**config.mk**
```make
export PLATFORM = asap7
export DESIGN_NAME = aesl_deadlock_stall_detector
export DESIGN_NICKNAME = d
export VERILOG_FILES = /design/src/rtl/aesl_deadlock_stall_detector.sv
export SDC_FILE = /design/constraint.sdc
export NUM_CORES = 1
export LEC_CHECK = 0
export BUFFER_PORTS_ARGS = -buffer_cell BUFx4_ASAP7_75t_R
export CORE_MARGIN = 1
export CORE_UTILIZATION = 45
export CORNER = BC
export CTS_BUF_LIST = BUFx4_ASAP7_75t_R BUFx8_ASAP7_75t_R
export DETAILED_ROUTE_END_ITERATION = 8
export HOLD_SLACK_MARGIN = 15.0
export PLACE_DENSITY = 0.78
export SYNTH_ARGS = -nofsm -noshare
export SYNTH_HDL_FRONTEND = slang
export SYNTH_SLANG_ARGS = --single-unit
export TNS_END_PERCENT = 20
```
**constraint.sdc**
```tcl
# times in ps, capacitances in fF
create_clock -name clock -period 320 [get_ports clock]
set_clock_uncertainty 10 [all_clocks]
set_input_delay 64 -clock clock [delete_from_list [all_inputs] [get_ports clock]]
set_output_delay 64 -clock clock [all_outputs]
set_load 5 [all_outputs]
```
**src/rtl/aesl_deadlock_stall_detector.sv**
```systemverilog
// aesl_deadlock_stall_detector
// Per-kernel deadlock detector. It flags the kernel as deadlocked once it has
// been blocked, with no change on the instance idle vector, for THRESHOLD
// consecutive cycles. The block flag is sticky until clear or reset.
// Optional feature macro: AESL_DEADLOCK_CAUSE_CAPTURE_EN adds block_first_idx,
// which holds the lowest blocked AXIS index at the moment of detection.
// The FSM state is visible on fsm_state (RUN=0, SUSPECT=1, BLOCKED=2).
module aesl_deadlock_stall_detector #(
   parameter int N_AXIS    = 1,
   parameter int N_INST    = 2,
   parameter int N_IBLK    = 1,
   parameter int THRESHOLD = 16,
   parameter int CNT_W     = 16,
   localparam int IDX_W    = (N_AXIS > 1) ? $clog2(N_AXIS) : 1
) (
   input  logic              clock,
   input  logic              reset_n,
   input  logic [N_AXIS-1:0] axis_block_sigs,
   input  logic [N_INST-1:0] inst_idle_sigs,
   input  logic [N_IBLK-1:0] inst_block_sigs,
   input  logic              clear,
   output logic              block,
   output logic [CNT_W-1:0]  stall_count,
   output logic [CNT_W-1:0]  block_cycles,
`ifdef AESL_DEADLOCK_CAUSE_CAPTURE_EN
   output logic [IDX_W-1:0]  block_first_idx,
`endif
   output logic [1:0]        fsm_state
);

   typedef enum logic [1:0] {
      ST_RUN     = 2'd0,
      ST_SUSPECT = 2'd1,
      ST_BLOCKED = 2'd2
   } state_e;

   localparam logic [CNT_W-1:0] THR_C   = CNT_W'(THRESHOLD);
   localparam logic [CNT_W-1:0] SAT_C   = {CNT_W{1'b1}};
   localparam logic [CNT_W-1:0] ONE_C   = CNT_W'(1);

   state_e              state_q;
   logic [N_INST-1:0]   idle_q;
   logic [CNT_W-1:0]    stall_cnt_q;
   logic [CNT_W-1:0]    block_cyc_q;
   logic                block_q;

   logic                any_blk;
   logic                progress;
   logic                stall;
   logic [CNT_W-1:0]    cnt_inc_d;
   logic                enter_blocked_d;

   // Stall qualification: blocked somewhere and no idle-state movement.
   always_comb begin
      any_blk         = (|axis_block_sigs) | (|inst_block_sigs);
      progress        = (inst_idle_sigs != idle_q);
      stall           = any_blk & ~progress;
      cnt_inc_d       = stall_cnt_q + ONE_C;
      enter_blocked_d = 1'b0;
      if (!clear && stall) begin
         if (state_q == ST_RUN)
            enter_blocked_d = (THRESHOLD == 1);
         else if (state_q == ST_SUSPECT)
            enter_blocked_d = (cnt_inc_d == THR_C);
      end
   end

   // Detector FSM with registered counters and sticky block flag; clear wins.
   always_ff @(posedge clock or negedge reset_n) begin
      if (!reset_n) begin
         state_q     <= ST_RUN;
         idle_q      <= '1;
         stall_cnt_q <= '0;
         block_cyc_q <= '0;
         block_q     <= 1'b0;
      end else begin
         idle_q <= inst_idle_sigs;
         if (clear) begin
            state_q     <= ST_RUN;
            stall_cnt_q <= '0;
            block_cyc_q <= '0;
            block_q     <= 1'b0;
         end else begin
            case (state_q)
               ST_RUN: begin
                  if (stall) begin
                     stall_cnt_q <= ONE_C;
                     if (enter_blocked_d) begin
                        state_q <= ST_BLOCKED;
                        block_q <= 1'b1;
                     end else begin
                        state_q <= ST_SUSPECT;
                     end
                  end
               end
               ST_SUSPECT: begin
                  if (stall) begin
                     stall_cnt_q <= cnt_inc_d;
                     if (enter_blocked_d) begin
                        state_q <= ST_BLOCKED;
                        block_q <= 1'b1;
                     end
                  end else begin
                     state_q     <= ST_RUN;
                     stall_cnt_q <= '0;
                  end
               end
               ST_BLOCKED: begin
                  // Only clear or reset leaves; stall_count is frozen here.
                  if (block_cyc_q != SAT_C)
                     block_cyc_q <= block_cyc_q + ONE_C;
               end
               default: begin
                  state_q     <= ST_RUN;
                  stall_cnt_q <= '0;
                  block_cyc_q <= '0;
                  block_q     <= 1'b0;
               end
            endcase
         end
      end
   end

`ifdef AESL_DEADLOCK_CAUSE_CAPTURE_EN
   logic [IDX_W-1:0] first_idx_d;
   logic [IDX_W-1:0] first_idx_q;

   // Priority encoder: lowest blocked AXIS index wins, 0 when none is set.
   always_comb begin
      first_idx_d = '0;
      for (int i = N_AXIS - 1; i >= 0; i--) begin
         if (axis_block_sigs[i])
            first_idx_d = IDX_W'(i);
      end
   end

   // Capture the cause on the edge that enters BLOCKED.
   always_ff @(posedge clock or negedge reset_n) begin
      if (!reset_n)
         first_idx_q <= '0;
      else if (clear)
         first_idx_q <= '0;
      else if (enter_blocked_d)
         first_idx_q <= first_idx_d;
   end

   assign block_first_idx = first_idx_q;
`endif

   assign block        = block_q;
   assign stall_count  = stall_cnt_q;
   assign block_cycles = block_cyc_q;
   assign fsm_state    = state_q;

endmodule

```
==> flow_summary.toml, run 1 <==
[outcome]
outcome = "finished clean"

[synthesis]
yosys-top-cells-count = "INVx1 (38), DFFASRHQNx1 (37), AO21x1 (21), AND3x1 (13), OAI21x1 (13)"
ys_seq_area_frac = 0.4523
synthCells = 225
synth_area_leaders = "DFFASRHQNx1 (45%), AO21x1 (5.9%), INVx1 (5.4%)"
synth_async_sr_flop_share = 1.000
yosysMostFrequentCell = "INVx1"
synth.avg_cell_area_um2 = 0.1378
synth_xor_xnor_area_share = 0.04701
synth_cell_types = 34
ys_warn_count = 1
ys_seq_elements = 37
post_synth_and_or_nand_nor_area_fraction = 0.2365
syn_area_um2 = 31.01
synth_comb_area_leader = "simple AND/OR/NAND/NOR gates"
synth-compound-area-share = 0.1876
ys.flop_type = "DFFASRHQNx1"
synth_top_cell_by_area = "DFFASRHQNx1"
yosys.area.top_type_share = 0.4523
synth-adder-area-share = 0

[global_route]
grt-ovfl-total = 0
grt_pass1_vias = 2102
grt_pass1_wl_um = 913
grt_max_degree = 38
grt_usage = 0.06458

[cells_and_area]
postLayoutCoreUtil = 0.5802
drive_gt1_frac = 0.2697
num-fill-cells = 359
final_cells = 364
fin_nets = 310
antenna_cells = 0
syn2layout_area_growth_pct = 25.20

[die]
die_w_um = 10.30
core_region_area_um2 = 66.92
die_h_um = 10.30
die_area_um2 = 106.1
start_util = 0.4634
ios = 42
row_count = 30

[setup_path]
cp_max_fo = 9
reg2reg_from = "stall_count[0]"
r2r_end = "block"
reg2regPathDepth = 6
timing.critical_path.from = "stall_count[0]"
path_class = "reg -> reg"
endpoint_kind = "flop"
regToRegSetupSlack_ps = 62
required_ps = 338
cp.arrival_ps = 276
cp-start-kind = "flop"

[pwr]
ir_worst_vdd_uv = 1860
finalPower_uw = 240.1
pwr_density_cell_mw_per_mm2 = 6184
leakagePower_uw = 0.01909

[placement]
dpl.hpwl_um = 423.4
globalplace.congestion = 0.5371
io_buffers = 41
dp.cells = 354

[min_path]
worst_hold_path_type = "in -> async"

[sta]
grt_setup_unrepaired = "no"
setup_tns_ps = 0
whs_ps = 20.63
hold_viol = 0
relSlewSlack = 0.7233
min_period_over_period = 0.8072
report.final.slew_viol_count = 0
fmax_ghz = 3.871
worstMarginPinSlew_ps = 88.55
min_period_ps = 258.3
finalSetupViolations = 0

[cts]
cts_hold_buffers = 0
clk_path_buf_depth = 2
cts_tree = "built"
cts_setup_buffers = 0
cts_resized = 0
clk_latency_ps = 42
cts-root-buf = "BUFx4"
cts-htree-levels = 2
numCtsBuffers = 5
clock_sinks = 37
path_clk_slew_ps = 18

[route]
dr_wl_m3_um = 270
routed_via_density = 6.250
m2_length_um = 206
first_pass_iters = 2
wl_um = 551
drtAntennaViolNets = 0
wl_per_cell_um = 1.514
m4_length_um = 54
highest_layer = "M5"
drtIter0Drc = 22
vias = 2275
drc_errors = 0

[job]
maxCapViolCount = 0
[registers in the layout (all words and copies together), names as in the netlist]
register / flops
block_cycles: 16
stall_count: 16
fsm_state: 2
idle_q: 2
block: 1
[cells by family after synthesis]
kind of cell	Yosys count
and+or+nand+nor	77
DFF	37
buffers and inverters	47
AOI/OAI and AO/OA	54
xor gates and xnor gates	9
other	1
[metal layers]
metal / up-vias / global-route usage
M7: - / 0
M6: 0 / 0
M5: 0 / 0.02375
M4: 29 / 0.02058
M3: 138 / 0.1312
M2: 1226 / 0.1399
M1: 882 / -
[stage by stage]
stage / worst slack (ps) / area, um^2
after global routing: 58.38 / 38.83
after global placement: 65.11 / 37.91
final: 61.69 / 38.83
after CTS: 64.46 / 38.68
after floorplan: 76.75 / 32.59
after detailed placement: 62.98 / 37.91
[critical path, cell delays in order, from the launching register on]
cell         delay, ps
DFFASRHQNx1         58
OR5x1               53
OR4x2               46
NOR2x2              14
AOI21x1              8
OR5x1               41
AOI21x1             11
[final cells by class]
class,instances,area (um^2),share of cell area
tap,60,1.750,0.04506
multi-input combinational,140,14.61,0.3763
clock inverter,3,0.2624,0.006759
sequential,37,14.03,0.3612
clock buffer,5,0.5103,0.01314
tie,37,1.618,0.04168
timing repair buffer,43,4.330,0.1115
inverter,39,1.720,0.04431
[placed cells by master (no fill, tap or decap), drive strengths merged, types with 9 or more instances in the layout]
cell type,n
OR3,12
TIEHI,37
OAI21,13
BUF,48
DFFASRHQN,37
NAND2,10
INV,42
OR4,9
AO21,21
AND3,14
[worst max-delay path by stage]
stage          cells after the start             end  slack (ps)
3_3_place_gp                       7           block          65
2_1_floorplan                      7           block          77
4_1_cts                            6           block          64
3_5_place_dp                       7  stall_count[6]          63
6_report                           6           block          62
5_1_grt                            6           block          58
[where the power goes]
| group | switching [uW] | total (uW) | internal (uW) |
|---|---|---|---|
| clock | 65.5 | 109 | 43.7 |
| combinational | 20.2 | 31.6 | 11.4 |
| sequential | 1.51 | 99.3 | 97.7 |
| total | 87.3 | 240 | 153 |
No activity file was read; power rests on OpenSTA's default activity.
==> inputs of run 2 (changes only) <==
==> constraint.sdc (replaced) <==
# times in ps, capacitances in fF
create_clock -name clock -period 270 [get_ports clock]
set_clock_uncertainty 10 [all_clocks]
set_input_delay 54 -clock clock [delete_from_list [all_inputs] [get_ports clock]]
set_output_delay 54 -clock clock [all_outputs]
set_load 5 [all_outputs]
==> flow_summary.toml, run 2 (synthesized netlist as in run 1, its figures left out) <==
[die]
ios = 42
die_h_um = 10.30
die_area_um2 = 106.1
core_region_area_um2 = 66.92
row_count = 30
die_w_um = 10.30
start_util = 0.4634

[sta]
relSlewSlack = 0.7695
finalSetupViolations = 0
report.final.slew_viol_count = 0
min_period_ps = 246.0
min_period_over_period = 0.9110
setup_tns_ps = 0
hold_viol = 0
finalWorstSetupSlack_ps = 24.04
whs_ps = 16.98
grt_setup_unrepaired = "no"
fmax_ghz = 4.066
worstMarginPinSlew_ps = 73.77

[job]
maxCapViolCount = 0

[placement]
dpl.hpwl_um = 449.6
dpl_cell_area_um2 = 38.70
globalplace.congestion = 0.5394
dp_slack_ps = 22.39
io_buffers = 41

[cts]
cts_resized = 0
cts-root-buf = "BUFx4"
path_clk_slew_ps = 17
cts_hold_buffers = 3
cts-htree-levels = 2
cts_tree = "built"
clk_path_buf_depth = 2
clk_latency_ps = 42
cts_setup_buffers = 0
numCtsBuffers = 5
clock_sinks = 37

[setup_path]
crit_top_cell = "OR5x1"
cp.depth = 6
critPathMaxStageDelay_ps = 56
cp-start-kind = "flop"
critPathBufInv = 0
endpoint_kind = "flop"
regToRegSetupSlack_ps = 24
path_class = "reg -> reg"
required_ps = 289
reg2regPathDepth = 6
path_cells = "OR5x1 -> OR4x1 -> XNOR2x2 -> NAND2x1 -> OR5x1 -> AOI21x1"
cp_top_family = "simple AND/OR/NAND/NOR gates"
cp_max_fo = 6
critPathSlowestCell = "DFFASRHQNx1"
cp.arrival_ps = 265

[global_route]
top_usage_layer = "M2"
grt_max_degree = 38
grt-ovfl-total = 0
grt_util_m3 = 0.1297
grt_pass1_vias = 2123
grt_use_m4 = 0.02283
grt_util_m2 = 0.1638
grt_pass1_wl_um = 982
grt_usage = 0.06990

[route]
wl_per_cell_um = 1.575
routed_via_density = 6.233
drtIter0Drc = 44
drc_errors = 0
first_pass_iters = 3
drtAntennaViolNets = 0
wl_um = 589
vias = 2331

[cells_and_area]
mostFrequentLayoutCells = "BUFx4 (47), INVx1 (38), DFFASRHQNx1 (37), TIEHIx1 (37), AO21x1 (21)"
fin_nets = 320
final_common_cell = "BUFx4"
syn2layout_area_growth_pct = 28.25
drive_gt1_frac = 0.2930
final_cell_area_um2 = 39.77
antenna_cells = 0

[pwr]
leakagePower_uw = 0.02053
pwr_density_cell_mw_per_mm2 = 7505
ir_worst_vdd_uv = 1953
finalPower_uw = 298.5

[min_path]
hold_depth = 2
worst_hold_path_type = "in -> reg"

[outcome]
outcome = "finished clean"
==> run 2: cell types whose count changed in the layout (fill, tap and decap cells not counted), sizes merged <==
| cell | previous run | this run |
|---|---|---|
| INV | 42 | 40 |
| BUF | 48 | 60 |
==> run 2: report_power, final <==
part           total [uW]  internal, uW  switching, uW  leakage (uW)
combinational        39.6          14.4           25.2        0.0162
clock                 142          71.6           70.1      0.000658
sequential            117           116           1.12       0.00372
total                 299           202           96.5        0.0205
==> run 2: metrics by stage <==
stage,cells,util
finish,374,0.5943
global route,374,0.5943
CTS,374,0.5943
detailed placement,363,0.5782
global placement,363,0.5782
floorplan,261,-
==> run 2: layer usage <==
metal | part of all wire | routed length, um
M2 | 0.40 | 233
M3 | 0.48 | 283
M4 | 0.085 | 50
M5 | 0.037 | 22
M6 | 0 | 0
M7 | 0 | 0
==> run 2: final timing paths <==
| kind | startpoint | end |
|---|---|---|
| max in group asynchronous | reset_n | idle_q[1] |
| min in group asynchronous | reset_n | block_cycles[11] |
| worst min-delay path | inst_idle_sigs[0] | idle_q[0] |
| worst max-delay path | stall_count[1] | block |
| worst min register to register | block_cycles[15] | block_cycles[15] |
| worst max register to register | stall_count[1] | block |
==> run 2: layout make-up <==
| type | count | area (um^2) |
|---|---|---|
| clock buffers | 7 | 0.7873 |
| clock inverters | 1 | 0.07290 |
| fillers | 377 | 27.15 |
| inverters | 39 | 1.720 |
| multi-input cells | 140 | 14.61 |
| flip-flops and latches | 37 | 14.03 |
| well taps | 60 | 1.750 |
| tie cells | 37 | 1.618 |
| repair buffers | 53 | 5.190 |
==> inputs of run 3 (changes only) <==
--- a/config.mk
+++ b/config.mk
@@ -7,12 +7,12 @@
 export LEC_CHECK = 0
 export BUFFER_PORTS_ARGS = -buffer_cell BUFx4_ASAP7_75t_R
 export CORE_MARGIN = 1
-export CORE_UTILIZATION = 45
+export CORE_UTILIZATION = 40
 export CORNER = BC
 export CTS_BUF_LIST = BUFx4_ASAP7_75t_R BUFx8_ASAP7_75t_R
 export DETAILED_ROUTE_END_ITERATION = 8
 export HOLD_SLACK_MARGIN = 15.0
-export PLACE_DENSITY = 0.78
+export PLACE_DENSITY = 0.72
 export SYNTH_ARGS = -nofsm -noshare
 export SYNTH_HDL_FRONTEND = slang
 export SYNTH_SLANG_ARGS = --single-unit
==> constraint.sdc (replaced) <==
# times in ps, capacitances in fF
create_clock -name clock -period 260 [get_ports clock]
set_clock_uncertainty 10 [all_clocks]
set_input_delay 52 -clock clock [delete_from_list [all_inputs] [get_ports clock]]
set_output_delay 52 -clock clock [all_outputs]
set_load 5 [all_outputs]
==> flow_summary.toml, run 3 (synthesized netlist as in run 1, its figures left out) <==
[setup_path]
endpoint_kind = "flop"
path_cells = "OR5x1 -> OR4x1 -> XNOR2x2 -> NAND2x1 -> OR5x1 -> AOI21x1"
regToRegSetupSlack_ps = 7
required_ps = 279
path_class = "reg -> reg"
cp.arrival_ps = 271
cp_max_fo = 9
crit_top_cell = "OR5x1"
reg2regPathDepth = 6
critPathSlowestCell = "OR5x1"
cp.depth = 6
cp_top_family = "simple AND/OR/NAND/NOR gates"
critPathMaxStageDelay_ps = 55
cp-start-kind = "flop"
critPathBufInv = 0

[cells_and_area]
mostFrequentLayoutCells = "BUFx4 (49), INVx1 (38), DFFASRHQNx1 (37), TIEHIx1 (37), AO21x1 (21)"
antenna_cells = 0
regArea_um2 = 14.03
num-fill-cells = 435
syn2layout_area_growth_pct = 29.29
drive_gt1_frac = 0.2997
final_cell_area_um2 = 40.10
multi_input_area_um2 = 14.61
fin_nets = 323
final_common_cell = "BUFx4"

[route]
drtAntennaViolNets = 0
m4_length_um = 54
first_pass_iters = 3
wl_per_cell_um = 1.570
m2_length_um = 236
drc_errors = 0
wl_um = 598
dr_wl_m3_um = 283
drtIter0Drc = 64
routed_via_density = 6.178
vias = 2354

[placement]
dpl_cell_area_um2 = 38.99
globalplace.congestion = 0.5695
dpl.hpwl_um = 459.4
io_buffers = 41

[die]
die_area_um2 = 116.7
core_region_area_um2 = 75.58
ios = 42
die_w_um = 10.81
row_count = 32
die_h_um = 10.81
start_util = 0.4103

[pwr]
pwr_density_cell_mw_per_mm2 = 7661
ir_worst_vdd_uv = 2759
switching_power_uw = 97.50
clkPwrFrac = 0.466
internal_power_uw = 209.6
leakagePower_uw = 0.02076
pwr-share-seq = 0.397
p_comb_frac = 0.138
p_sw_frac = 0.3174

[cts]
cts_resized = 0
clock_sinks = 37
clk_path_buf_depth = 2
path_clk_slew_ps = 17
numCtsBuffers = 5
cts_hold_buffers = 3
cts-htree-levels = 2
cts_setup_buffers = 0
clk_latency_ps = 42
cts-root-buf = "BUFx4"
cts_tree = "built"

[sta]
relSlewSlack = 0.7540
setup_tns_ps = 0
finalSetupViolations = 0
report.final.slew_viol_count = 0
min_period_over_period = 0.9714
hold_viol = 0
min_period_ps = 252.6
fmax_ghz = 3.959
grt_setup_unrepaired = "no"
worstMarginPinSlew_ps = 78.71

[job]
maxCapViolCount = 0

[global_route]
grt-ovfl-total = 0
grt_usage = 0.06694
grt_max_degree = 38
grt_pass1_vias = 2179
grt_pass1_wl_um = 1001

[min_path]
hold_depth = 2
worst_hold_path_type = "in -> reg"

[outcome]
outcome = "finished clean"
-- run 3: layout make-up --
| cell class | count | share of cell area |
|---|---|---|
| Tie cell | 37 | 0.04036 |
| Timing Repair Buffer | 56 | 0.1356 |
| Clock buffer | 8 | 0.02036 |
| Inverter | 39 | 0.04291 |
| Sequential cell | 37 | 0.3498 |
| Tap cell | 64 | 0.04655 |
| Multi-Input combinational cell | 140 | 0.3644 |
-- run 3: worst paths after layout --
path,startpoint,end
min in group asynchronous,reset_n,stall_count[8]
hold reg to reg,block_cycles[15],block_cycles[15]
max in group asynchronous,reset_n,idle_q[1]
hold / removal,inst_idle_sigs[1],idle_q[1]
setup reg to reg,stall_count[2],block
setup / recovery,stall_count[2],block
-- run 3: per-stage QoR --
| step | util | total power (uW) | worst slack [ps] | cells | hold WS (ps) |
|---|---|---|---|---|---|
| after floorplan | - | 153.5 | 21.96 | 261 | 16.21 |
| after global placement | 0.5158 | 166.1 | 13.53 | 369 | 29.44 |
| after detailed placement | 0.5158 | 166.3 | 10.31 | 369 | 29.73 |
| after CTS | 0.5295 | 308.7 | 8.844 | 380 | 15.87 |
| after global routing | 0.5305 | 317.1 | 1.823 | 381 | 15.00 |
| final | 0.5305 | 307.2 | 7.427 | 381 | 16.30 |
-- run 3: per-layer routing --
metal  GRT usage  part of all wire  up-vias
M5       0.02222             0.040        0
M6             0                 0        0
M4       0.01889             0.090       34
M3        0.1276              0.47      131
M7             0                 0        -
M2        0.1597              0.39     1281
M1             -                 -      908
-- run 3: power by group through the flow --
stage                     Clock [uW]  Combinational [uW]  Sequential [uW]
final                            143                42.3              122
after global routing             151                44.7              122
after CTS                        145                42.0              122
after detailed placement           0                41.0              125
after global placement             0                40.8              125
after floorplan                    0                27.9              126
